This design was run with modified .lib files in place of the original ASAP7 PDK's. Gate delays, capacitances and power were changed (see the excerpt below), so these are not the results of the original ASAP7. The PDK's .lef, .gds and wire RC files are unchanged.

**src/rtl/mbist_pkg.sv**
```systemverilog
// March C- definitions shared by the BIST controller and its helpers:
// element and op encodings, the FSM state type and the constant march table.
package mbist_pkg;

    localparam int NUM_ELEMS = 6;

    typedef enum logic [2:0] {
        ELEM_E0 = 3'd0,
        ELEM_E1 = 3'd1,
        ELEM_E2 = 3'd2,
        ELEM_E3 = 3'd3,
        ELEM_E4 = 3'd4,
        ELEM_E5 = 3'd5
    } elem_t;

    typedef enum logic [1:0] {
        OP_R0 = 2'd0,
        OP_R1 = 2'd1,
        OP_W0 = 2'd2,
        OP_W1 = 2'd3
    } op_t;

    typedef enum logic [1:0] {
        ST_IDLE = 2'd0,
        ST_RUN  = 2'd1,
        ST_WAIT = 2'd2,
        ST_DONE = 2'd3
    } state_t;

    // One march element: address direction, number of ops and the op list.
    typedef struct packed {
        logic       dir_up;
        logic [1:0] op_len;
        op_t        op0;
        op_t        op1;
    } elem_desc_t;

    // March C-: up(w0) up(r0,w1) up(r1,w0) down(r0,w1) down(r1,w0) up(r0)
    function automatic elem_desc_t march_table(input elem_t e);
        elem_desc_t d;
        case (e)
            ELEM_E0: d = '{dir_up: 1'b1, op_len: 2'd1, op0: OP_W0, op1: OP_W0};
            ELEM_E1: d = '{dir_up: 1'b1, op_len: 2'd2, op0: OP_R0, op1: OP_W1};
            ELEM_E2: d = '{dir_up: 1'b1, op_len: 2'd2, op0: OP_R1, op1: OP_W0};
            ELEM_E3: d = '{dir_up: 1'b0, op_len: 2'd2, op0: OP_R0, op1: OP_W1};
            ELEM_E4: d = '{dir_up: 1'b0, op_len: 2'd2, op0: OP_R1, op1: OP_W0};
            default: d = '{dir_up: 1'b1, op_len: 2'd1, op0: OP_R0, op1: OP_R0};
        endcase
        return d;
    endfunction

    function automatic logic op_is_write(input op_t op);
        return (op == OP_W0) || (op == OP_W1);
    endfunction

    // Data polarity of an op: 1 for r1/w1, 0 for r0/w0.
    function automatic logic op_value(input op_t op);
        return (op == OP_R1) || (op == OP_W1);
    endfunction

endpackage

```
**src/rtl/mbist_addr_gen.sv**
```systemverilog
// Loadable up/down address counter for the march sequencer. last_addr flags
// the final address of the current direction (all-ones going up, zero going down).
module mbist_addr_gen #(
    parameter int address_bits = 4
) (
    input  logic                    clk,
    input  logic                    rst_n,
    input  logic                    load,
    input  logic [address_bits-1:0] load_val,
    input  logic                    step,
    input  logic                    up,
    output logic [address_bits-1:0] addr,
    output logic                    last_addr
);

    logic [address_bits-1:0] addr_reg;

    // Address register: load wins over step.
    always_ff @(posedge clk or negedge rst_n) begin
        if (!rst_n) begin
            addr_reg <= '0;
        end else if (load) begin
            addr_reg <= load_val;
        end else if (step) begin
            addr_reg <= up ? addr_reg + 1'b1 : addr_reg - 1'b1;
        end
    end

    assign addr      = addr_reg;
    assign last_addr = up ? (&addr_reg) : ~(|addr_reg);

endmodule

```
**src/rtl/mbist_march_ctrl.sv**
```systemverilog
// March C- memory BIST controller. Issues one memory op per RUN cycle from an
// op pointer that always points at the next op to issue, waits RD_LAT cycles
// after each read, compares data_r and records the first miscompare.
module mbist_march_ctrl
    import mbist_pkg::*;
#(
    parameter int word_size    = 8,
    parameter int address_bits = 4,
    parameter int RD_LAT       = 1
) (
    input  logic                    clk,
    input  logic                    rst_n,
    input  logic                    start,
    output logic                    busy,
    output logic                    done,
    output logic                    fail,
    output logic [7:0]              err_cnt,
    output logic [2:0]              fail_elem,
    output logic [address_bits-1:0] fail_addr,
    output logic [word_size-1:0]    fail_exp,
    output logic [word_size-1:0]    fail_act,
    output logic                    mem_enable,
    output logic                    mem_RW,
    output logic [address_bits-1:0] mem_add,
    output logic [word_size-1:0]    mem_data_w,
    input  logic [word_size-1:0]    mem_data_r
);

    localparam int WCW = (RD_LAT > 1) ? $clog2(RD_LAT) : 1;
    localparam logic [WCW-1:0] WAIT_LAST = WCW'(RD_LAT - 1);
    localparam logic [address_bits-1:0] ADDR_MAX = {address_bits{1'b1}};

    state_t state_reg, state_next;

    // Op pointer: element, op index within element, address, and end flag.
    elem_t                   ptr_elem_reg;
    logic                    ptr_op_reg;
    logic                    ptr_end_reg;
    logic [address_bits-1:0] ptr_addr;
    logic                    ptr_last_addr;
    elem_desc_t              ptr_desc;
    op_t                     ptr_op;
    logic                    ptr_op_more;
    elem_t                   elem_next;

    logic                    ag_load, ag_step;
    logic [address_bits-1:0] ag_load_val;

    logic                    issue;
    logic                    busy_next, done_next;
    logic [WCW-1:0]          wait_cnt_reg;
    logic                    wait_last;
    logic                    cmp_fire;

    logic                    busy_reg, done_reg, mem_enable_reg, mem_rw_reg;
    logic [address_bits-1:0] mem_add_reg;
    logic [word_size-1:0]    mem_data_w_reg;
    logic [word_size-1:0]    exp_reg;
    elem_t                   rd_elem_reg;

    logic                    fail_reg;
    logic [7:0]              err_cnt_reg;
    logic [2:0]              fail_elem_reg;
    logic [address_bits-1:0] fail_addr_reg;
    logic [word_size-1:0]    fail_exp_reg, fail_act_reg;

    assign ptr_desc    = march_table(ptr_elem_reg);
    assign ptr_op      = ptr_op_reg ? ptr_desc.op1 : ptr_desc.op0;
    assign ptr_op_more = !ptr_op_reg && (ptr_desc.op_len == 2'd2);
    assign elem_next   = elem_t'(ptr_elem_reg + 3'd1);
    assign wait_last   = (wait_cnt_reg == WAIT_LAST);
    assign cmp_fire    = (state_reg == ST_WAIT) && wait_last;

    mbist_addr_gen #(
        .address_bits(address_bits)
    ) u_addr_gen (
        .clk      (clk),
        .rst_n    (rst_n),
        .load     (ag_load),
        .load_val (ag_load_val),
        .step     (ag_step),
        .up       (ptr_desc.dir_up),
        .addr     (ptr_addr),
        .last_addr(ptr_last_addr)
    );

    // FSM state register.
    always_ff @(posedge clk or negedge rst_n) begin
        if (!rst_n) begin
            state_reg <= ST_IDLE;
        end else begin
            state_reg <= state_next;
        end
    end

    // FSM next-state: writes chain straight into the next op, reads detour via WAIT.
    always_comb begin
        state_next = state_reg;
        case (state_reg)
            ST_IDLE: if (start) state_next = ST_RUN;
            ST_RUN: begin
                if (!mem_rw_reg)      state_next = ST_WAIT;
                else if (ptr_end_reg) state_next = ST_DONE;
                else                  state_next = ST_RUN;
            end
            ST_WAIT: begin
                if (wait_last) state_next = ptr_end_reg ? ST_DONE : ST_RUN;
            end
            default: state_next = ST_IDLE;
        endcase
    end

    // FSM outputs: next values of the registered status and command strobes.
    always_comb begin
        issue     = (state_next == ST_RUN);
        busy_next = (state_next == ST_RUN) || (state_next == ST_WAIT);
        done_next = (state_next == ST_DONE);
    end

    // Address generator control: step within an element, reload on element change, rewind after a run.
    always_comb begin
        ag_load     = 1'b0;
        ag_step     = 1'b0;
        ag_load_val = '0;
        if (state_reg == ST_DONE) begin
            ag_load = 1'b1;
        end else if (issue && !ptr_op_more) begin
            if (!ptr_last_addr) begin
                ag_step = 1'b1;
            end else if (ptr_elem_reg != ELEM_E5) begin
                ag_load     = 1'b1;
                ag_load_val = march_table(elem_next).dir_up ? '0 : ADDR_MAX;
            end
        end
    end

    // Op pointer advance on every issued op; rewound to E0 after the run.
    always_ff @(posedge clk or negedge rst_n) begin
        if (!rst_n) begin
            ptr_elem_reg <= ELEM_E0;
            ptr_op_reg   <= 1'b0;
            ptr_end_reg  <= 1'b0;
        end else if (state_reg == ST_DONE) begin
            ptr_elem_reg <= ELEM_E0;
            ptr_op_reg   <= 1'b0;
            ptr_end_reg  <= 1'b0;
        end else if (issue) begin
            if (ptr_op_more) begin
                ptr_op_reg <= 1'b1;
            end else begin
                ptr_op_reg <= 1'b0;
                if (ptr_last_addr) begin
                    if (ptr_elem_reg == ELEM_E5) ptr_end_reg  <= 1'b1;
                    else                         ptr_elem_reg <= elem_next;
                end
            end
        end
    end

    // Registered memory command and status; command fields hold outside RUN.
    always_ff @(posedge clk or negedge rst_n) begin
        if (!rst_n) begin
            busy_reg       <= 1'b0;
            done_reg       <= 1'b0;
            mem_enable_reg <= 1'b0;
            mem_rw_reg     <= 1'b0;
            mem_add_reg    <= '0;
            mem_data_w_reg <= '0;
            exp_reg        <= '0;
            rd_elem_reg    <= ELEM_E0;
        end else begin
            busy_reg       <= busy_next;
            done_reg       <= done_next;
            mem_enable_reg <= issue;
            if (issue) begin
                mem_rw_reg  <= op_is_write(ptr_op);
                mem_add_reg <= ptr_addr;
                if (op_is_write(ptr_op)) begin
                    mem_data_w_reg <= {word_size{op_value(ptr_op)}};
                end else begin
                    exp_reg     <= {word_size{op_value(ptr_op)}};
                    rd_elem_reg <= ptr_elem_reg;
                end
            end
        end
    end

    // Read latency counter, restarted on each entry into WAIT.
    always_ff @(posedge clk or negedge rst_n) begin
        if (!rst_n) begin
            wait_cnt_reg <= '0;
        end else if (state_reg == ST_WAIT && !wait_last) begin
            wait_cnt_reg <= wait_cnt_reg + 1'b1;
        end else begin
            wait_cnt_reg <= '0;
        end
    end

    // Result capture: cleared on start, first miscompare latched, error count saturates.
    always_ff @(posedge clk or negedge rst_n) begin
        if (!rst_n) begin
            fail_reg      <= 1'b0;
            err_cnt_reg   <= '0;
            fail_elem_reg <= '0;
            fail_addr_reg <= '0;
            fail_exp_reg  <= '0;
            fail_act_reg  <= '0;
        end else if (state_reg == ST_IDLE && start) begin
            fail_reg      <= 1'b0;
            err_cnt_reg   <= '0;
            fail_elem_reg <= '0;
            fail_addr_reg <= '0;
            fail_exp_reg  <= '0;
            fail_act_reg  <= '0;
        end else if (cmp_fire && (mem_data_r != exp_reg)) begin
            fail_reg <= 1'b1;
            if (err_cnt_reg != 8'hFF) err_cnt_reg <= err_cnt_reg + 8'd1;
            if (!fail_reg) begin
                fail_elem_reg <= rd_elem_reg;
                fail_addr_reg <= mem_add_reg;
                fail_exp_reg  <= exp_reg;
                fail_act_reg  <= mem_data_r;
            end
        end
    end

    assign busy       = busy_reg;
    assign done       = done_reg;
    assign fail       = fail_reg;
    assign err_cnt    = err_cnt_reg;
    assign fail_elem  = fail_elem_reg;
    assign fail_addr  = fail_addr_reg;
    assign fail_exp   = fail_exp_reg;
    assign fail_act   = fail_act_reg;
    assign mem_enable = mem_enable_reg;
    assign mem_RW     = mem_rw_reg;
    assign mem_add    = mem_add_reg;
    assign mem_data_w = mem_data_w_reg;

endmodule

```
**config.mk**
```make
export PLATFORM = asap7
export DESIGN_NAME = mbist_march_ctrl
export DESIGN_NICKNAME = d
export VERILOG_FILES = /design/src/rtl/mbist_pkg.sv /design/src/rtl/mbist_addr_gen.sv /design/src/rtl/mbist_march_ctrl.sv
export SDC_FILE = /design/constraint.sdc
export NUM_CORES = 1
export LEC_CHECK = 0
export ABC_AREA = 1
export BUFFER_PORTS_ARGS = -buffer_cell BUFx2_ASAP7_75t_R
export CAP_MARGIN = 20
export CORE_UTILIZATION = 39
export CORNER = WC
export CTS_CLUSTER_SIZE = 20
export DETAILED_ROUTE_END_ITERATION = 8
export SYNTH_ARGS = -nofsm -noshare
export SYNTH_HDL_FRONTEND = slang
export SYNTH_SLANG_ARGS = --single-unit
export WC_NLDM_LIB_FILES = /design/modified/asap7sc7p5t_AO_RVT_SS_nldm_211120.lib /design/modified/asap7sc7p5t_INVBUF_RVT_SS_nldm_220122.lib /design/modified/asap7sc7p5t_OA_RVT_SS_nldm_211120.lib /design/modified/asap7sc7p5t_SIMPLE_RVT_SS_nldm_211120.lib /design/modified/asap7sc7p5t_SEQ_RVT_SS_nldm_220123.lib
```
**constraint.sdc**
```tcl
# times in ps, capacitances in fF
create_clock -name clk -period 400 [get_ports clk]
set_clock_uncertainty 10 [all_clocks]
set_input_delay 80 -clock clk [delete_from_list [all_inputs] [get_ports clk]]
set_output_delay 80 -clock clk [all_outputs]
set_load 3 [all_outputs]
```
**asap7_excerpts/config.mk**
```make
# From asap7/config.mk (excerpt)
# The design's config.mk overrides what is set with ?=.
export DONT_USE_CELLS          = *x1p*_ASAP7* *xp*_ASAP7*
export DONT_USE_CELLS          += SDF* ICG*
export PLACE_DENSITY ?= 0.60
export MIN_ROUTING_LAYER       ?= M2
export MIN_CLK_ROUTING_LAYER   ?= M4
export MAX_ROUTING_LAYER       ?= M7
```
**asap7_excerpts/tech.lef**
```lef
# From asap7/lef/asap7_tech_1x_201209.lef (excerpt)
LAYER M2
  TYPE ROUTING ;
  DIRECTION HORIZONTAL ;
  WIDTH 0.018 ;
  PITCH 0.045 0.036 ;
END M2
LAYER M3
  TYPE ROUTING ;
  DIRECTION VERTICAL ;
  PITCH 0.036 ;
  WIDTH 0.018 ;
END M3
LAYER M4
  TYPE ROUTING ;
  DIRECTION HORIZONTAL ;
  PITCH 0.048 ;
  WIDTH 0.024 ;
END M4
LAYER M5
  TYPE ROUTING ;
  DIRECTION VERTICAL ;
  PITCH 0.048 ;
  WIDTH 0.024 ;
END M5
LAYER M6
  TYPE ROUTING ;
  DIRECTION HORIZONTAL ;
  PITCH 0.064 ;
  WIDTH 0.032 ;
END M6
LAYER M7
  TYPE ROUTING ;
  DIRECTION VERTICAL ;
  PITCH 0.064 ;
  WIDTH 0.032 ;
  TYPE ROUTING ;
  DIRECTION VERTICAL ;
END M7
# From asap7/lef/asap7sc7p5t_28_R_1x_220121a.lef (excerpt)
SITE asap7sc7p5t
  CLASS CORE ;
  SIZE 0.054 BY 0.270 ;
END asap7sc7p5t
```
**asap7_excerpts/setRC.tcl**
```tcl
# From asap7/setRC.tcl (excerpt)
# kohm/um and fF/um, for estimates until the routed wires are extracted.
set_layer_rc -layer M2 -resistance 4.62311E-02 -capacitance 1.84542E-01
set_layer_rc -layer M3 -resistance 3.63251E-02 -capacitance 1.53955E-01
set_layer_rc -layer M4 -resistance 2.03083E-02 -capacitance 1.89434E-01
set_layer_rc -layer M5 -resistance 1.93005E-02 -capacitance 1.71593E-01
set_layer_rc -layer M6 -resistance 1.18619E-02 -capacitance 1.76146E-01
set_layer_rc -layer M7 -resistance 1.25311E-02 -capacitance 1.47030E-01
set_wire_rc -signal -resistance 3.23151E-02 -capacitance 1.73323E-01
set_wire_rc -clock -resistance 5.13971E-02 -capacitance 1.44549E-01
```
**asap7_excerpts/modified/cells.lib**
```liberty
/* Modified .lib (not the original ASAP7 values) */
/* An excerpt, not the whole library; the values are the modified ones that the flow read. It holds,
   for a selection of cell families, the type with the most instances after synthesis (run 1). It
   also covers part of the worst setup path after synthesis (run 1). Some of that path's arcs have
   their delay table, with only the index points near the path's slews and loads. Of an arc's
   conditions, only those that set its delay on the path are kept. The other tables are samples, cut
   to their first index points. Units and nominal conditions, the same in each file, are given once.
   Everything else is left out. */
/* /design/modified/asap7sc7p5t_AO_RVT_SS_nldm_211120.lib (modified) */
library (asap7sc7p5t_AO_RVT_SS_nldm_211120) {
  delay_model : table_lookup;
  capacitive_load_unit (1,ff);
  leakage_power_unit : "1pW";
  time_unit : "1ps";
  voltage_unit : "1V";
  nom_voltage : 0.63;
  lu_table_template (delay_template_7x7_x1) {
    variable_1 : input_net_transition;
    variable_2 : total_output_net_capacitance;
  }
  cell (AOI21x1_ASAP7_75t_R) {
    area : 0.11664;
    leakage_power () {
      value : 1302.31;
    }
    pin (Y) {
      direction : output;
      function : "(!A1 * !B) + (!A2 * !B)";
      timing () {
        related_pin : "B";
        timing_sense : negative_unate;
        timing_type : combinational;
        when : "(A1 * !A2)";
        cell_rise (delay_template_7x7_x1) {
          index_1 ("40, 80");
          index_2 ("5.76, 11.52");
          values ( \
            "33.2338, 54.0609", \
            "40.5879, 61.3953" \
          );
        }
      }
    }
    pin (A1) {
      direction : input;
      capacitance : 1.09122;
    }
    pin (A2) {
      direction : input;
      capacitance : 0.938473;
    }
    pin (B) {
      direction : input;
      capacitance : 1.13033;
    }
  }
}
/* /design/modified/asap7sc7p5t_INVBUF_RVT_SS_nldm_220122.lib (modified) */
library (asap7sc7p5t_INVBUF_RVT_SS_nldm_211120) {
  lu_table_template (delay_template_7x7_x1) {
    variable_1 : input_net_transition;
    variable_2 : total_output_net_capacitance;
  }
  power_lut_template (power_template_7x7_x1) {
    variable_1 : input_transition_time;
    variable_2 : total_output_net_capacitance;
  }
  cell (BUFx12f_ASAP7_75t_R) {
    area : 0.26244;
    pin (Y) {
      direction : output;
      function : "A";
      timing () {
        related_pin : "A";
        timing_sense : positive_unate;
        timing_type : combinational;
        cell_rise (delay_template_7x7_x1) {
          index_1 ("80, 160");
          index_2 ("23.04, 46.08, 92.16");
          values ( \
            "43.1717, 53.8438, 74.6063", \
            "54.0241, 64.7337, 85.502" \
          );
        }
      }
    }
    pin (A) {
      direction : input;
      capacitance : 2.21931;
    }
  }
  cell (BUFx2_ASAP7_75t_R) {
    area : 0.0729;
    leakage_power () {
      value : 2338.52;
    }
    pin (Y) {
      direction : output;
      function : "A";
    }
    pin (A) {
      direction : input;
      capacitance : 0.51663;
    }
  }
  cell (INVx1_ASAP7_75t_R) {
    area : 0.04374;
    leakage_power () {
      value : 551.583;
    }
    pin (Y) {
      direction : output;
      function : "!A";
      internal_power () {
        related_pin : "A";
        rise_power (power_template_7x7_x1) {
          index_1 ("5, 10");
          index_2 ("0.72, 1.44, 2.88");
          values ( \
            "0.139982, 0.142143, 0.14368", \
            "0.135981, 0.139061, 0.140872" \
          );
        }
      }
    }
    pin (A) {
      direction : input;
      capacitance : 0.821848;
    }
  }
  cell (INVx2_ASAP7_75t_R) {
    area : 0.05832;
    pin (Y) {
      direction : output;
      function : "!A";
      timing () {
        related_pin : "A";
        timing_sense : negative_unate;
        timing_type : combinational;
        cell_fall (delay_template_7x7_x1) {
          index_1 ("80, 160");
          index_2 ("1.44, 2.88");
          values ( \
            "13.148, 17.8016", \
            "17.6934, 24.1042" \
          );
        }
      }
    }
    pin (A) {
      direction : input;
      capacitance : 1.57529;
    }
  }
}
/* /design/modified/asap7sc7p5t_OA_RVT_SS_nldm_211120.lib (modified) */
library (asap7sc7p5t_OA_RVT_SS_nldm_211120) {
  lu_table_template (delay_template_7x7_x1) {
    variable_1 : input_net_transition;
    variable_2 : total_output_net_capacitance;
  }
  cell (OAI21x1_ASAP7_75t_R) {
    area : 0.11664;
    leakage_power () {
      value : 2481.97;
    }
    pin (Y) {
      direction : output;
      function : "(!A1 * !A2) + (!B)";
      timing () {
        related_pin : "A1";
        timing_sense : negative_unate;
        timing_type : combinational;
        cell_rise (delay_template_7x7_x1) {
          index_1 ("5, 10");
          index_2 ("0.72, 1.44");
          values ( \
            "12.0897, 15.8306", \
            "13.2183, 16.9415" \
          );
        }
      }
    }
    pin (A1) {
      direction : input;
      capacitance : 1.10022;
    }
    pin (A2) {
      direction : input;
      capacitance : 0.935573;
    }
    pin (B) {
      direction : input;
      capacitance : 1.24929;
    }
  }
}
/* /design/modified/asap7sc7p5t_SIMPLE_RVT_SS_nldm_211120.lib (modified) */
library (asap7sc7p5t_SIMPLE_RVT_SS_nldm_211120) {
  lu_table_template (delay_template_7x7_x1) {
    variable_1 : input_net_transition;
    variable_2 : total_output_net_capacitance;
  }
  power_lut_template (power_template_7x7_x1) {
    variable_1 : input_transition_time;
    variable_2 : total_output_net_capacitance;
  }
  cell (AND2x2_ASAP7_75t_R) {
    area : 0.08748;
    leakage_power () {
      value : 1603.51;
    }
    pin (Y) {
      direction : output;
      function : "(A * B)";
      timing () {
        related_pin : "A";
        timing_sense : positive_unate;
        timing_type : combinational;
        cell_rise (delay_template_7x7_x1) {
          index_1 ("5, 10, 20");
          index_2 ("1.44, 2.88, 5.76");
          values ( \
            "27.4817, 32.992, 42.6975", \
            "28.8665, 34.3742, 44.0864", \
            "31.4106, 36.9011, 46.6103" \
          );
        }
      }
    }
    pin (A) {
      direction : input;
      capacitance : 0.55042;
    }
    pin (B) {
      direction : input;
      capacitance : 0.603177;
    }
  }
  cell (FAx1_ASAP7_75t_R) {
    area : 0.20412;
    leakage_power () {
      value : 2040.59;
    }
    pin (CON) {
      direction : output;
      function : "(!A * !B) + (!A * !CI) + (!B * !CI)";
      timing () {
        related_pin : "A";
        timing_sense : negative_unate;
        timing_type : combinational;
        cell_rise (delay_template_7x7_x1) {
          index_1 ("5, 10");
          index_2 ("0.72, 1.44");
          values ( \
            "21.1876, 27.9657", \
            "22.4252, 29.2241" \
          );
        }
      }
    }
    pin (SN) {
      direction : output;
      function : "(A * B * !CI) + (A * !B * CI) + (!A * B * CI) + (!A * !B * !CI)";
    }
    pin (A) {
      direction : input;
      capacitance : 2.40443;
    }
    pin (B) {
      direction : input;
      capacitance : 2.63087;
    }
    pin (CI) {
      direction : input;
      capacitance : 1.99642;
    }
  }
  cell (NAND2x1_ASAP7_75t_R) {
    area : 0.08748;
    leakage_power () {
      value : 958.706;
    }
    pin (Y) {
      direction : output;
      function : "(!A) + (!B)";
      internal_power () {
        related_pin : "B";
        rise_power (power_template_7x7_x1) {
          index_1 ("5, 10, 20");
          index_2 ("0.72, 1.44, 2.88");
          values ( \
            "0.195091, 0.201193, 0.205632", \
            "0.187079, 0.194719, 0.200011", \
            "0.180857, 0.184978, 0.192693" \
          );
        }
      }
    }
    pin (A) {
      direction : input;
      capacitance : 1.18387;
    }
    pin (B) {
      direction : input;
      capacitance : 1.18329;
    }
  }
  cell (NAND2x2_ASAP7_75t_R) {
    area : 0.1458;
    pin (Y) {
      direction : output;
      function : "(!A) + (!B)";
      timing () {
        related_pin : "B";
        timing_sense : negative_unate;
        timing_type : combinational;
        cell_fall (delay_template_7x7_x1) {
          index_1 ("20, 40");
          index_2 ("1.44, 2.88, 5.76");
          values ( \
            "8.16938, 10.3242, 14.1018", \
            "10.4969, 13.4883, 18.1387" \
          );
        }
      }
    }
    pin (A) {
      direction : input;
      capacitance : 2.29276;
    }
    pin (B) {
      direction : input;
      capacitance : 2.44602;
    }
  }
  cell (NOR2x1_ASAP7_75t_R) {
    area : 0.08748;
    leakage_power () {
      value : 1027.92;
    }
    pin (Y) {
      direction : output;
      function : "(!A * !B)";
    }
    pin (A) {
      direction : input;
      capacitance : 0.959009;
    }
    pin (B) {
      direction : input;
      capacitance : 0.974767;
    }
  }
  cell (NOR2x2_ASAP7_75t_R) {
    area : 0.1458;
    pin (Y) {
      direction : output;
      function : "(!A * !B)";
      timing () {
        related_pin : "B";
        timing_sense : negative_unate;
        timing_type : combinational;
        cell_fall (delay_template_7x7_x1) {
          index_1 ("10, 20, 40");
          index_2 ("5.76, 11.52");
          values ( \
            "20.6475, 33.2537", \
            "23.9005, 36.6679", \
            "30.6893, 43.3664" \
          );
        }
      }
    }
    pin (A) {
      direction : input;
      capacitance : 1.84633;
    }
    pin (B) {
      direction : input;
      capacitance : 1.96576;
    }
  }
  cell (OR3x1_ASAP7_75t_R) {
    area : 0.08748;
    leakage_power () {
      value : 829.201;
    }
    pin (Y) {
      direction : output;
      function : "(A) + (B) + (C)";
      timing () {
        related_pin : "B";
        timing_sense : positive_unate;
        timing_type : combinational;
        cell_fall (delay_template_7x7_x1) {
          index_1 ("10, 20");
          index_2 ("0.72, 1.44");
          values ( \
            "31.7678, 35.7934", \
            "33.3022, 37.3318" \
          );
        }
      }
    }
    pin (A) {
      direction : input;
      capacitance : 0.549179;
    }
    pin (B) {
      direction : input;
      capacitance : 0.510903;
    }
    pin (C) {
      direction : input;
      capacitance : 0.511424;
    }
  }
  cell (TIEHIx1_ASAP7_75t_R) {
    area : 0.04374;
    leakage_power () {
      value : 0.902816;
    }
    pin (H) {
      direction : output;
      function : "1";
    }
  }
  cell (XOR2x2_ASAP7_75t_R) {
    area : 0.16038;
    leakage_power () {
      value : 4641.06;
    }
    pin (Y) {
      direction : output;
      function : "(A * !B) + (!A * B)";
      timing () {
        related_pin : "A";
        timing_sense : positive_unate;
        timing_type : combinational;
        when : "!B";
        cell_rise (delay_template_7x7_x1) {
          index_1 ("5, 10, 20");
          index_2 ("1.44, 2.88");
          values ( \
            "19.438, 23.0308", \
            "20.2951, 23.8802", \
            "21.7715, 25.3565" \
          );
        }
      }
    }
    pin (A) {
      direction : input;
      capacitance : 0.83031;
    }
    pin (B) {
      direction : input;
      capacitance : 0.883133;
    }
  }
}
/* /design/modified/asap7sc7p5t_SEQ_RVT_SS_nldm_220123.lib (modified) */
library (asap7sc7p5t_SEQ_RVT_SS_nldm_220123) {
  lu_table_template (delay_template_7x7) {
    variable_1 : input_net_transition;
    variable_2 : total_output_net_capacitance;
  }
  power_lut_template (passive_power_template_7x1) {
    variable_1 : input_transition_time;
  }
  cell (DFFASRHQNx1_ASAP7_75t_R) {
    area : 0.37908;
    leakage_power () {
      value : 3603.95;
    }
    pin (QN) {
      direction : output;
      function : "IQN";
      timing () {
        related_pin : "CLK";
        timing_sense : non_unate;
        timing_type : rising_edge;
        cell_rise (delay_template_7x7) {
          index_1 ("5, 10, 20");
          index_2 ("2.88, 5.76");
          values ( \
            "93.1434, 114.565", \
            "94.9221, 116.343", \
            "98.5008, 119.922" \
          );
        }
      }
    }
    pin (CLK) {
      direction : input;
      capacitance : 0.512099;
      internal_power () {
        when : "(!D * !RESETN * !SETN * !QN)";
        rise_power (passive_power_template_7x1) {
          index_1 ("5, 10, 20");
          values ( \
            "0.333261, 0.330793, 0.326883" \
          );
        }
      }
    }
    pin (D) {
      direction : input;
      capacitance : 0.622817;
    }
    pin (RESETN) {
      direction : input;
      capacitance : 0.830749;
    }
    pin (SETN) {
      direction : input;
      capacitance : 1.21116;
    }
    ff (IQN,IQNN) {
      clear : "!SETN";
      clocked_on : "CLK";
      next_state : "!D";
      preset : "!RESETN";
    }
  }
}
```
The following results are with the modified .lib, not the original.
* Cells and area after synthesis (run 1), for the excerpt's cell types
** Instances and area
- INVx1 :: number 70, total area 3.062 um^2
- NAND2x1 :: number 57, total area 4.986 um^2
- DFFASRHQNx1 :: number 49, total area 18.575 um^2
- NOR2x1 :: number 35, total area 3.062 um^2
- OAI21x1 :: number 24, total area 2.799 um^2
- BUFx2 :: number 24, total area 1.750 um^2
- AOI21x1 :: number 23, total area 2.683 um^2
- NAND2x2 :: number 20, total area 2.916 um^2
- OR3x1 :: number 10, total area 0.875 um^2
- XOR2x2 :: number 5, total area 0.802 um^2
- AND2x2 :: number 3, total area 0.262 um^2
- INVx2 :: number 2, total area 0.117 um^2
- BUFx12f :: number 1, total area 0.262 um^2
- FAx1 :: number 1, total area 0.204 um^2
- NOR2x2 :: number 1, total area 0.146 um^2
- TIEHIx1 :: number 1, total area 0.044 um^2
- types not in the excerpt (16) :: number 47, total area 5.613 um^2
- total :: number 373, total area 48.158 um^2

* Cell delays on the worst setup path before layout (run 1)
OpenSTA, ideal clock, no wires.
** Launch
- Path kind :: register to register
- Launch clock arrival :: 0.0 ps
** Arc by arc
- DFFASRHQNx1 :: arc CLK -> QN, edge in and out rise -> rise, input slew 0.0 ps, output load 5.33 fF, cell delay 109.6 ps, output arrival 109.6 ps
- INVx2 :: arc A -> Y, edge in and out rise -> fall, input slew 91.3 ps, output load 1.69 fF, cell delay 14.7 ps, output arrival 124.2 ps
- OR3x1 :: arc B -> Y, edge in and out fall -> fall, input slew 16.0 ps, output load 1.14 fF, cell delay 35.0 ps, output arrival 159.3 ps
- BUFx6f :: arc A -> Y, edge in and out fall -> fall, input slew 16.9 ps, output load 8.04 fF, cell delay 27.0 ps, output arrival 186.3 ps
- INVx4 :: arc A -> Y, edge in and out fall -> rise, input slew 16.8 ps, output load 5.06 fF, cell delay 9.8 ps, output arrival 196.0 ps
- NOR2x2 :: arc B -> Y, edge in and out rise -> fall, input slew 12.7 ps, output load 9.27 fF, cell delay 29.2 ps, output arrival 225.3 ps
- AOI21x1 :: arc B -> Y, edge in and out fall -> rise, input slew 54.4 ps, output load 9.32 fF, cell delay 48.7 ps, output arrival 274.0 ps
- BUFx12f :: arc A -> Y, edge in and out rise -> rise, input slew 81.3 ps, output load 24.46 fF, cell delay 44.0 ps, output arrival 318.0 ps
- NAND2x2 :: arc B -> Y, edge in and out rise -> fall, input slew 31.4 ps, output load 2.44 fF, cell delay 11.3 ps, output arrival 329.4 ps
- NAND2x2 :: arc B -> Y, edge in and out fall -> rise, input slew 12.5 ps, output load 0.62 fF, cell delay 7.3 ps, output arrival 336.6 ps
** End of the path
- Data arrival time :: 336.6 ps
- Data required time :: 357.9 ps
- Slack :: 21.3 ps

The following results are with the modified .lib, not the original.
==> results_tabular.tex, run 1 <==
\begin{tabular}{lr}
\hline
Metric & Value \\
\hline
\multicolumn{2}{l}{\textbf{Timing}} \\
Relative slew slack & between 50\% and 60\% \\
Final period util & approximately 94\% \\
Number of endpoints with negative hold slack in the final report & 0 \\
Slew at the pin closest to its max-slew limit & 139 ps \\
Setup slack of the critical path after layout & 25.9 ps \\
Sum Neg Setup Slack & 0 ps \\
Setup repair after global routing missed its margin & false \\
\# setup viols final & 0 \\
Number of max-slew violations in the final report & 0 \\
Final critical-path required period & 374 ps \\
Max Clk Rate & $\sim$2700 MHz \\
\multicolumn{2}{l}{\textbf{Critical path}} \\
Category of the worst setup path capture point & flip-flop \\
Critical Path, Cell by Cell & INVx2, OR3x1, INVx4, NOR2x2, AOI21x1, BUFx6f, NAND2x2, NAND2x2 \\
WP data arrival & between 400 and 500 ps \\
Dominant cell type by count on the critical path & NAND2x2 \\
Cell at the slowest stage of the critical path & DFFASRHQNx1 \\
Critical Setup Path Class & reg2reg \\
Kind of start point of the critical path & flip-flop \\
Largest fanout on the critical path & 16 \\
Largest stage delay on the critical path & 126 ps \\
Required time of the critical path & around 430 ps \\
\multicolumn{2}{l}{\textbf{Clock tree}} \\
Clock root buffer master & BUFx4 \\
Source-to-sink clock delay at the later pin of the worst-skew pair & around 69 ps \\
CTS clk-pin slew, worst paths & $\sim$36 ps \\
CTS tree & done \\
Post-CTS repair timing setup buffer count & 0 \\
Inserted Clock Buffers & 5 \\
Total of hold buffers inserted after clock tree synthesis & 0 \\
Max Buffers Root-to-Sink & 2 \\
Clock sinks & about 50 \\
Resize count post-CTS & 0 \\
H-tree Lvls & 2 \\
\multicolumn{2}{l}{\textbf{Synth}} \\
Yosys warnings & 1 \\
Sequential element share of the synthesized area & 38.6\% \\
Syn avg cell area & 0.129 um\^{}2 \\
Cell variety after synth & 32 \\
Synthesized flop and latch total & 49 \\
Synth Instances & $\sim$370 \\
Cell area after synthesis & roughly 48 um\^{}2 \\
Async SR Flop Fraction & 100\% \\
Dominant register cell in the synthesized netlist & DFFASRHQNx1 \\
\multicolumn{2}{l}{\textbf{Layout}} \\
Number of nets in the final layout & a little under 500 \\
Antenna diode instance count & 0 \\
Commonest cells after routing, fill and taps aside & BUFx2, INVx1, NAND2x1 \\
Synth-to-Final Area Change & 19.3\% \\
Share of final-layout standard cells stronger than drive strength 1 & 27.4\% \\
Leading cell type in the layout, fill and taps excluded & BUFx2 \\
Final instance area & 57.4 um\^{}2 \\
\multicolumn{2}{l}{\textbf{Detailed routing}} \\
Initial DRC Count & 21 \\
Routed wire per std cell & between 1.5 and 2 um \\
First-pass iteration count of the detailed router & 2 \\
Number of vias after detailed routing & 3172 \\
Number of remaining DRC errors & 0 \\
Vias per Instance & approximately 5.6 \\
Remaining antenna violation count & 0 \\
Total length of routed wires & 862 um \\
\multicolumn{2}{l}{\textbf{GRT}} \\
All-Layer GR Usage & around 6.4\% \\
Global-route wire length before repair & 1470 um \\
Maximum number of pins on one net before global-route repair & 22 \\
Number of global-route vias before repair & 3032 \\
Global-route congestion overflow total & 0 \\
\multicolumn{2}{l}{\textbf{Outcome}} \\
Run status & finished clean \\
\multicolumn{2}{l}{\textbf{Die}} \\
Starting utilization of the core area & about two fifths \\
Number of standard-cell rows in the floorplan & 40 \\
I/O pin count & 59 \\
Chip height & between 10 and 15 um \\
Std-Cell Core Area & 120 um\^{}2 \\
Overall die area & $\sim$170 um\^{}2 \\
Die X & 13.1 um \\
\multicolumn{2}{l}{\textbf{Min path}} \\
Worst hold path type & in2async \\
\multicolumn{2}{l}{\textbf{Place}} \\
Number of port buffers & between 50 and 60 \\
Worst slack, placed & around 32 ps \\
Cell area reported after detailed placement & roughly 56 um\^{}2 \\
HPWL after DPL & about 690 um \\
Routability cong. & about 0.52 \\
\multicolumn{2}{l}{\textbf{Pwr}} \\
Pwr Density & about 19000 mW/mm\^{}2 \\
P\_leak & 521 nW \\
VDD IR-drop max & roughly 7.5 mV \\
Final Power & around 1.1 mW \\
\multicolumn{2}{l}{\textbf{Run}} \\
Number of violations of the max-capacitance limit & 0 \\
\hline
\end{tabular}
-- cells in the mapped netlist, types with 2 or more instances --
master | n | share of area, %
BUFx3 | 3 | 0.54
NAND2x2 | 20 | 6.1
AOI22x1 | 2 | 0.61
XNOR2x2 | 3 | 1.0
INVx1 | 70 | 6.4
NAND3x1 | 5 | 1.7
OA21x2 | 2 | 0.42
DFFASRHQNx1 | 49 | 39
AO21x1 | 18 | 3.3
AOI211x1 | 3 | 1.1
OAI21x1 | 24 | 5.8
NOR3x1 | 2 | 0.67
NAND2x1 | 57 | 10
XOR2x2 | 5 | 1.7
INVx2 | 2 | 0.24
AOI21x1 | 23 | 5.6
OR3x1 | 10 | 1.8
NOR2x1 | 35 | 6.4
OR2x2 | 2 | 0.36
AND2x2 | 3 | 0.54
BUFx2 | 24 | 3.6
-- power breakdown --
part           switching, mW  internal, mW  leakage, nW  total (mW)
combinational          0.364         0.294          403       0.658
clock                 0.0404        0.0528         20.8      0.0932
sequential            0.0457         0.282         97.2       0.328
total                  0.450         0.629          521        1.08
-- worst max-delay path, delay by kind of cell (launching register included) --
kind | cells | cell delay (ps)
AND/OR/NAND/NOR | 4 | 103
flip-flops | 1 | 126
buffers and inverters | 3 | 85
AO/OA/AOI/OAI | 1 | 14
-- per-layer routing --
layer | global-route usage [%] | wire length [um] | up-vias
M7 | 0 | 0 | -
M6 | 0 | 0 | 0
M5 | 1.77 | 25 | 0
M4 | 1.56 | 57 | 33
M3 | 12.9 | 432 | 120
M2 | 15.0 | 347 | 1738
M1 | - | - | 1281
-- metrics by stage --
stage               hold slack, ps  std cells  utilization (%)
floorplan                     42.9        421                -
global placement              65.8        554             47.2
detailed placement            66.0        554             47.2
CTS                           15.0        562             48.0
global route                  15.3        562             48.0
finish                        14.4        562             48.0
-- final timing paths --
kind	cells past startpoint	endpoint	slack, ps	start
max in group asynchronous	2	fail_act[2]	249	rst_n
worst min-delay path	1	fail_addr[0]	14	rst_n
worst min register to register	1	ptr_end_reg	64	ptr_end_reg
worst max register to register	8	fail_act[0]	26	state_reg[1]
worst max-delay path	8	fail_act[0]	26	state_reg[1]
min in group clk	5	fail_act[4]	38	mem_data_r[4]
-- final cells by class --
type,count,area [um^2]
fill,659,62.1
inverter,73,3.27
tie,49,2.14
multi-input combinational,221,23.9
clock buffer,8,0.962
sequential,49,18.6
tap,80,2.33
timing repair buffer,82,6.30
-- kinds of logic (layout without fill, tap and decap cells) --
family	after synthesis	count (layout)	share of synthesized area, %
buf+inv	102	163	11.8
simple gates	137	137	28.9
compound gates	74	74	17.3
flops	49	49	38.6
xor+xnor	8	8	2.66
fa+ha+maj	2	2	0.696
other cells	1	49	0.0908
Power figures use the tool's default switching activity.
==> run 2, diff against run 1 <==
--- a/config.mk
+++ b/config.mk
@@ -12,6 +12,7 @@
 export CORNER = WC
 export CTS_CLUSTER_SIZE = 20
 export DETAILED_ROUTE_END_ITERATION = 8
+export RECOVER_POWER = 100
 export SYNTH_ARGS = -nofsm -noshare
 export SYNTH_HDL_FRONTEND = slang
 export SYNTH_SLANG_ARGS = --single-unit
The following results are with the modified .lib, not the original.
==> results_tabular.tex, run 2 (synthesis gave the netlist of run 1 again) <==
\begin{tabular}{lr}
\hline
Metric & Value \\
\hline
\multicolumn{2}{l}{\textbf{Critical path}} \\
Largest fanout on the critical path & 13 (-3) \\
Required time of the critical path & 432 ps (about the same) \\
Critical Setup Path Class & reg2reg \\
Worst setup slack for register-to-register paths & 28 ps (+2 ps) \\
WP data arrival & 405 ps (-2 ps) \\
Kind of start point of the critical path & flip-flop \\
Category of the worst setup path capture point & flip-flop \\
\multicolumn{2}{l}{\textbf{Timing}} \\
Setup repair after global routing missed its margin & false \\
Relative slew slack & 56.6\% (+0.15 points) \\
Sum Neg Setup Slack & 0 ps (unchanged) \\
Final period util & 93.1\% (-0.45 points) \\
Final critical-path required period & 372 ps (-1.81 ps) \\
Slew at the pin closest to its max-slew limit & 139 ps (-0.485 ps) \\
Max Clk Rate & 2690 MHz (+0.49\%) \\
Number of max-slew violations in the final report & 0 (unchanged) \\
\# setup viols final & 0 (unchanged) \\
Number of endpoints with negative hold slack in the final report & 0 (unchanged) \\
\multicolumn{2}{l}{\textbf{GRT}} \\
All-Layer GR Usage & 6.40\% (unchanged) \\
Global-route congestion overflow total & 0 (unchanged) \\
Number of global-route vias before repair & 3032 (unchanged) \\
Maximum number of pins on one net before global-route repair & 22 (unchanged) \\
Global-route wire length before repair & 1470 um (unchanged) \\
\multicolumn{2}{l}{\textbf{Clock tree}} \\
Post-CTS repair timing setup buffer count & 0 (unchanged) \\
Clock root buffer master & BUFx4 \\
Source-to-sink clock delay at the later pin of the worst-skew pair & 69 ps (about the same) \\
Max Buffers Root-to-Sink & 2 (unchanged) \\
CTS tree & done \\
Clock sinks & 49 (unchanged) \\
Resize count post-CTS & 0 (unchanged) \\
H-tree Lvls & 2 (unchanged) \\
CTS clk-pin slew, worst paths & 36 ps (about the same) \\
Inserted Clock Buffers & 5 (unchanged) \\
Total of hold buffers inserted after clock tree synthesis & 0 (unchanged) \\
\multicolumn{2}{l}{\textbf{Detailed routing}} \\
Total length of routed wires & 865 um (+0.35\%) \\
Vias per Instance & 5.65 (+0.19\%) \\
Routed wire per std cell & 1.54 um (+0.35\%) \\
First-pass iteration count of the detailed router & 2 (unchanged) \\
Number of vias after detailed routing & 3178 (+0.19\%) \\
Number of remaining DRC errors & 0 (unchanged) \\
Initial DRC Count & 19 (-9.5\%) \\
Remaining antenna violation count & 0 (unchanged) \\
\multicolumn{2}{l}{\textbf{Die}} \\
Std-Cell Core Area & 120 um\^{}2 (unchanged) \\
Overall die area & 172 um\^{}2 (unchanged) \\
Starting utilization of the core area & 40.3\% (unchanged) \\
Die X & 13.1 um (unchanged) \\
I/O pin count & 59 (unchanged) \\
Number of standard-cell rows in the floorplan & 40 (unchanged) \\
Chip height & 13.1 um (unchanged) \\
\multicolumn{2}{l}{\textbf{Layout}} \\
Leading cell type in the layout, fill and taps excluded & BUFx2 \\
Synth-to-Final Area Change & 18.4\% \\
Number of nets in the final layout & 493 (unchanged) \\
Share of final-layout standard cells stronger than drive strength 1 & 26.3\% (-1.0 points) \\
Antenna diode instance count & 0 (unchanged) \\
Fill cell total of the finished layout & 664 (+0.76\%) \\
Commonest cells after routing, fill and taps aside & BUFx2, INVx1, NAND2x1 \\
Final instance area & 57.0 um\^{}2 (-0.69\%) \\
Combined area of the multi-input logic cells & 23.6 um\^{}2 (-1.2\%) \\
Sequential cell area & 18.6 um\^{}2 (unchanged) \\
Non-Filler Instances & 562 (unchanged) \\
\multicolumn{2}{l}{\textbf{Place}} \\
Routability cong. & 0.518 (unchanged) \\
HPWL after DPL & 692 um (unchanged) \\
Cell area reported after detailed placement & 56.5 um\^{}2 (unchanged) \\
Number of port buffers & 58 (unchanged) \\
Inst Count DP & 554 (unchanged) \\
\multicolumn{2}{l}{\textbf{Outcome}} \\
Run status & finished clean \\
\multicolumn{2}{l}{\textbf{Run}} \\
Number of violations of the max-capacitance limit & 0 (unchanged) \\
\multicolumn{2}{l}{\textbf{Pwr}} \\
Final Power & 1.07 mW (-0.75\%) \\
Pwr Density & 18800 mW/mm\^{}2 (about the same) \\
VDD IR-drop max & 7.47 mV (-0.11\%) \\
P\_leak & 514 nW (-1.4\%) \\
\multicolumn{2}{l}{\textbf{Min path}} \\
Worst hold path type & in2async \\
\hline
\end{tabular}
[run 2: changes by cell type in the layout (fill, tap and decap cells not counted)]
cell,delta
BUFx2,+3
NAND2x2,-5
NAND2x1,+5
BUFx6f,-1
BUFx3,-2
[run 2: metrics by stage]
| stage | setup WS, ps | util, % | hold slack, ps |
|---|---|---|---|
| floorplan | 21.3 | - | 42.9 |
| global placement | 38.9 | 47.2 | 65.8 |
| detailed placement | 31.8 | 47.2 | 66.0 |
| CTS | 26.3 | 48.0 | 15.0 |
| global route | 12.0 | 47.7 | 15.2 |
| finish | 27.7 | 47.7 | 14.3 |
[run 2: cell type report]
type	instances	share of cell area (%)
Multi-Input combinational cell	221	41.3
Sequential cell	49	32.6
Timing Repair Buffer	82	10.9
Inverter	73	5.73
Tap cell	80	4.09
Tie cell	49	3.76
Clock buffer	8	1.69
[run 2: final timing paths]
check / start / to / depth (start not counted)
min reg2reg: ptr_end_reg / ptr_end_reg / 1
min: rst_n / fail_addr[0] / 1
max in group asynchronous: rst_n / state_reg[0] / 2
max reg2reg: state_reg[1] / fail_elem[0] / 7
min in group clk: mem_data_r[0] / fail_act[0] / 5
max: state_reg[1] / fail_elem[0] / 7
[run 2: where the power goes]
group / internal [mW] / total [mW] / switching (mW) / leakage [nW]
combinational: 0.290 / 0.650 / 0.360 / 396
sequential: 0.282 / 0.328 / 0.0457 / 97.2
clock: 0.0528 / 0.0932 / 0.0403 / 20.8
total: 0.625 / 1.07 / 0.446 / 514
[run 2: routing by layer]
layer  vias up  GRT usage, %  share of wire [%]  wire length (um)
M4          33          1.56                6.5                56
M7           -             0                  0                 0
M6           0             0                  0                 0
M5           0          1.77                2.9                25
M1        1281             -                  -                 -
M2        1742          15.0                 41               351
M3         122          12.9                 50               432
[run 2: worst max-delay path, stage by stage (launching register included)]
cell	delay (ps)
DFFASRHQNx1	130
INVx2	16
OR3x1	45
INVx4	24
BUFx2	54
NOR2x1	37
NAND2x2	13
NAND2x2	9
==> run 3, diff against run 2 <==
--- a/config.mk
+++ b/config.mk
@@ -8,10 +8,11 @@
 export ABC_AREA = 1
 export BUFFER_PORTS_ARGS = -buffer_cell BUFx2_ASAP7_75t_R
 export CAP_MARGIN = 20
-export CORE_UTILIZATION = 39
+export CORE_UTILIZATION = 56
 export CORNER = WC
 export CTS_CLUSTER_SIZE = 20
 export DETAILED_ROUTE_END_ITERATION = 8
+export PLACE_DENSITY = 0.8
 export RECOVER_POWER = 100
 export SYNTH_ARGS = -nofsm -noshare
 export SYNTH_HDL_FRONTEND = slang
The following results are with the modified .lib, not the original.
==> results_tabular.tex, run 3 (synthesis gave the netlist of run 1 again) <==
\begin{tabular}{lr}
\hline
Metric & Value \\
\hline
\multicolumn{2}{l}{\textbf{Outcome}} \\
Run status & finished clean \\
\multicolumn{2}{l}{\textbf{Critical path}} \\
WP data arrival & 412 ps (+7 ps) \\
Buf+Inv Stages, Crit Path & 3 (unchanged) \\
Critical Path, Cell by Cell & INVx2, OR3x1, BUFx2, AOI21x1, BUFx5, NAND2x1, NAND2x1 \\
Cell class contributing the biggest share of worst-path delay & flip-flops \\
End of the worst register-to-register path & fail\_exp[6] \\
Largest fanout on the critical path & 16 (+3) \\
Cell at the slowest stage of the critical path & DFFASRHQNx1 \\
Dominant cell type by count on the critical path & NAND2x1 \\
R2R depth & 7 (unchanged) \\
Reg2reg start & state\_reg[1] \\
Kind of start point of the critical path & flip-flop \\
Worst setup slack for register-to-register paths & 22 ps (-6 ps) \\
Largest stage delay on the critical path & 131 ps (about the same) \\
Required time of the critical path & 434 ps (about the same) \\
Critical Setup Path Class & reg2reg \\
Category of the worst setup path capture point & flip-flop \\
\multicolumn{2}{l}{\textbf{Pwr}} \\
P\_leak & 502 nW (-2.4\%) \\
VDD IR-drop max & 4.78 mV (-36\%) \\
Pwr Density & 18700 mW/mm\^{}2 (-0.48\%) \\
\multicolumn{2}{l}{\textbf{Clock tree}} \\
Clock root buffer master & BUFx2 \\
H-tree Lvls & 2 (unchanged) \\
CTS clk-pin slew, worst paths & 61 ps (+25 ps) \\
Resize count post-CTS & 0 (unchanged) \\
Source-to-sink clock delay at the later pin of the worst-skew pair & 71 ps (+3 ps) \\
Max Buffers Root-to-Sink & 2 (unchanged) \\
CTS tree & done \\
Total of hold buffers inserted after clock tree synthesis & 0 (unchanged) \\
Post-CTS repair timing setup buffer count & 0 (unchanged) \\
Clock sinks & 49 (unchanged) \\
Inserted Clock Buffers & 5 (unchanged) \\
\multicolumn{2}{l}{\textbf{Detailed routing}} \\
Initial DRC Count & 43 (+24) \\
Vias per Instance & 5.88 (+4.0\%) \\
Remaining antenna violation count & 0 (unchanged) \\
Routed wire per std cell & 1.45 um (-5.5\%) \\
M4 wire length & 70 um (+25\%) \\
Total length of routed wires & 791 um (-8.6\%) \\
Sum of M3 wire segment lengths after detailed routing & 421 um (-2.5\%) \\
Number of vias after detailed routing & 3200 (+0.69\%) \\
Number of remaining DRC errors & 0 (unchanged) \\
First-pass iteration count of the detailed router & 3 (+1) \\
Sum of routed wire segments on M2 & 263 um (-25\%) \\
\multicolumn{2}{l}{\textbf{Layout}} \\
Commonest cells after routing, fill and taps aside & BUFx2, INVx1, NAND2x1 \\
Fill cell total of the finished layout & 471 (-29\%) \\
Antenna diode instance count & 0 (unchanged) \\
Number of nets in the final layout & 487 (-1.2\%) \\
Leading cell type in the layout, fill and taps excluded & BUFx2 \\
Share of final-layout standard cells stronger than drive strength 1 & 25.8\% (-0.51 points) \\
Synth-to-Final Area Change & 16.8\% \\
\multicolumn{2}{l}{\textbf{Die}} \\
Chip height & 11.3 um (-14\%) \\
Std-Cell Core Area & 84.8 um\^{}2 (-29\%) \\
Starting utilization of the core area & 56.8\% (+17 points) \\
Overall die area & 127 um\^{}2 (-26\%) \\
Die X & 11.3 um (-14\%) \\
Number of standard-cell rows in the floorplan & 34 (-15\%) \\
I/O pin count & 59 (unchanged) \\
\multicolumn{2}{l}{\textbf{Timing}} \\
Setup repair after global routing missed its margin & false \\
Number of max-slew violations in the final report & 0 (unchanged) \\
Number of endpoints with negative hold slack in the final report & 0 (unchanged) \\
Final period util & 94.6\% (+1.5 points) \\
Slew at the pin closest to its max-slew limit & 129 ps (-10.0 ps) \\
\# setup viols final & 0 (unchanged) \\
Relative slew slack & 59.8\% (+3.1 points) \\
Max Clk Rate & 2640 MHz (-1.6\%) \\
Setup slack of the critical path after layout & 21.8 ps (-5.95 ps) \\
Sum Neg Setup Slack & 0 ps (unchanged) \\
Final critical-path required period & 378 ps (+5.95 ps) \\
\multicolumn{2}{l}{\textbf{GRT}} \\
Maximum number of pins on one net before global-route repair & 22 (unchanged) \\
Number of global-route vias before repair & 3020 (-0.40\%) \\
All-Layer GR Usage & 8.08\% (+1.7 points) \\
Global-route wire length before repair & 1330 um (-9.6\%) \\
Global-route congestion overflow total & 0 (unchanged) \\
\multicolumn{2}{l}{\textbf{Place}} \\
Number of port buffers & 58 (unchanged) \\
Routability cong. & 0.555 (+7.1\%) \\
HPWL after DPL & 658 um (-4.9\%) \\
Worst slack, placed & 38.4 ps (+6.63 ps) \\
\multicolumn{2}{l}{\textbf{Min path}} \\
Worst hold path type & in2async \\
\multicolumn{2}{l}{\textbf{Run}} \\
Number of violations of the max-capacitance limit & 0 (unchanged) \\
\hline
\end{tabular}
run 3: worst register-to-register path, stage by stage (launching register included):
cell         delay [ps]
DFFASRHQNx1         131
INVx2                16
OR3x1                57
BUFx2                41
AOI21x1              11
BUFx5                54
NAND2x1              21
NAND2x1              11
run 3: power by group:
group | switching (mW) | internal [mW] | total (mW)
Clock | 0.0397 | 0.0406 | 0.0803
Sequential | 0.0441 | 0.281 | 0.326
Combinational | 0.361 | 0.283 | 0.645
Total | 0.445 | 0.605 | 1.05
run 3: layer usage:
layer	track usage (%)	vias to the layer above	share of wire (%)
M4	2.45	41	8.8
M7	0	-	0
M1	-	1269	-
M6	0	0	0
M5	2.48	0	4.4
M3	17.7	168	53
M2	16.6	1722	33
run 3: cell type report:
| class | instances | area [um^2] | share of cell area (%) |
|---|---|---|---|
| tie | 49 | 2.14 | 3.81 |
| sequential | 49 | 18.6 | 33.0 |
| tap | 68 | 1.98 | 3.53 |
| inverter | 73 | 3.27 | 5.81 |
| clock buffer | 8 | 0.816 | 1.45 |
| multi-input combinational | 221 | 23.7 | 42.1 |
| timing repair buffer | 76 | 5.77 | 10.3 |
run 3: worst max-delay path by stage:
stage                             from            endpoint  slack (ps)  cells past startpoint
after floorplan           state_reg[1]        fail_addr[2]          21                      9
after global placement    state_reg[0]  u_addr_gen.addr[2]          45                     10
after detailed placement  state_reg[0]  u_addr_gen.addr[2]          38                     10
after global routing      state_reg[1]         fail_act[0]          10                      7
final                     state_reg[1]         fail_exp[6]          22                      7
after CTS                 state_reg[0]        fail_addr[3]          26                      7
run 3: metrics by stage:
stage               utilization (%)  power (mW)  cell area (um^2)  hold slack, ps  instances
detailed placement             65.7       0.984              55.7            64.9        536
floorplan                         -       0.883              50.3            42.9        421
global placement               65.7       0.976              55.7            64.9        536
global route                   66.3        1.09              56.2            1.52        544
CTS                            66.6        1.06              56.5            3.30        544
finish                         66.3        1.05              56.2            2.63        544
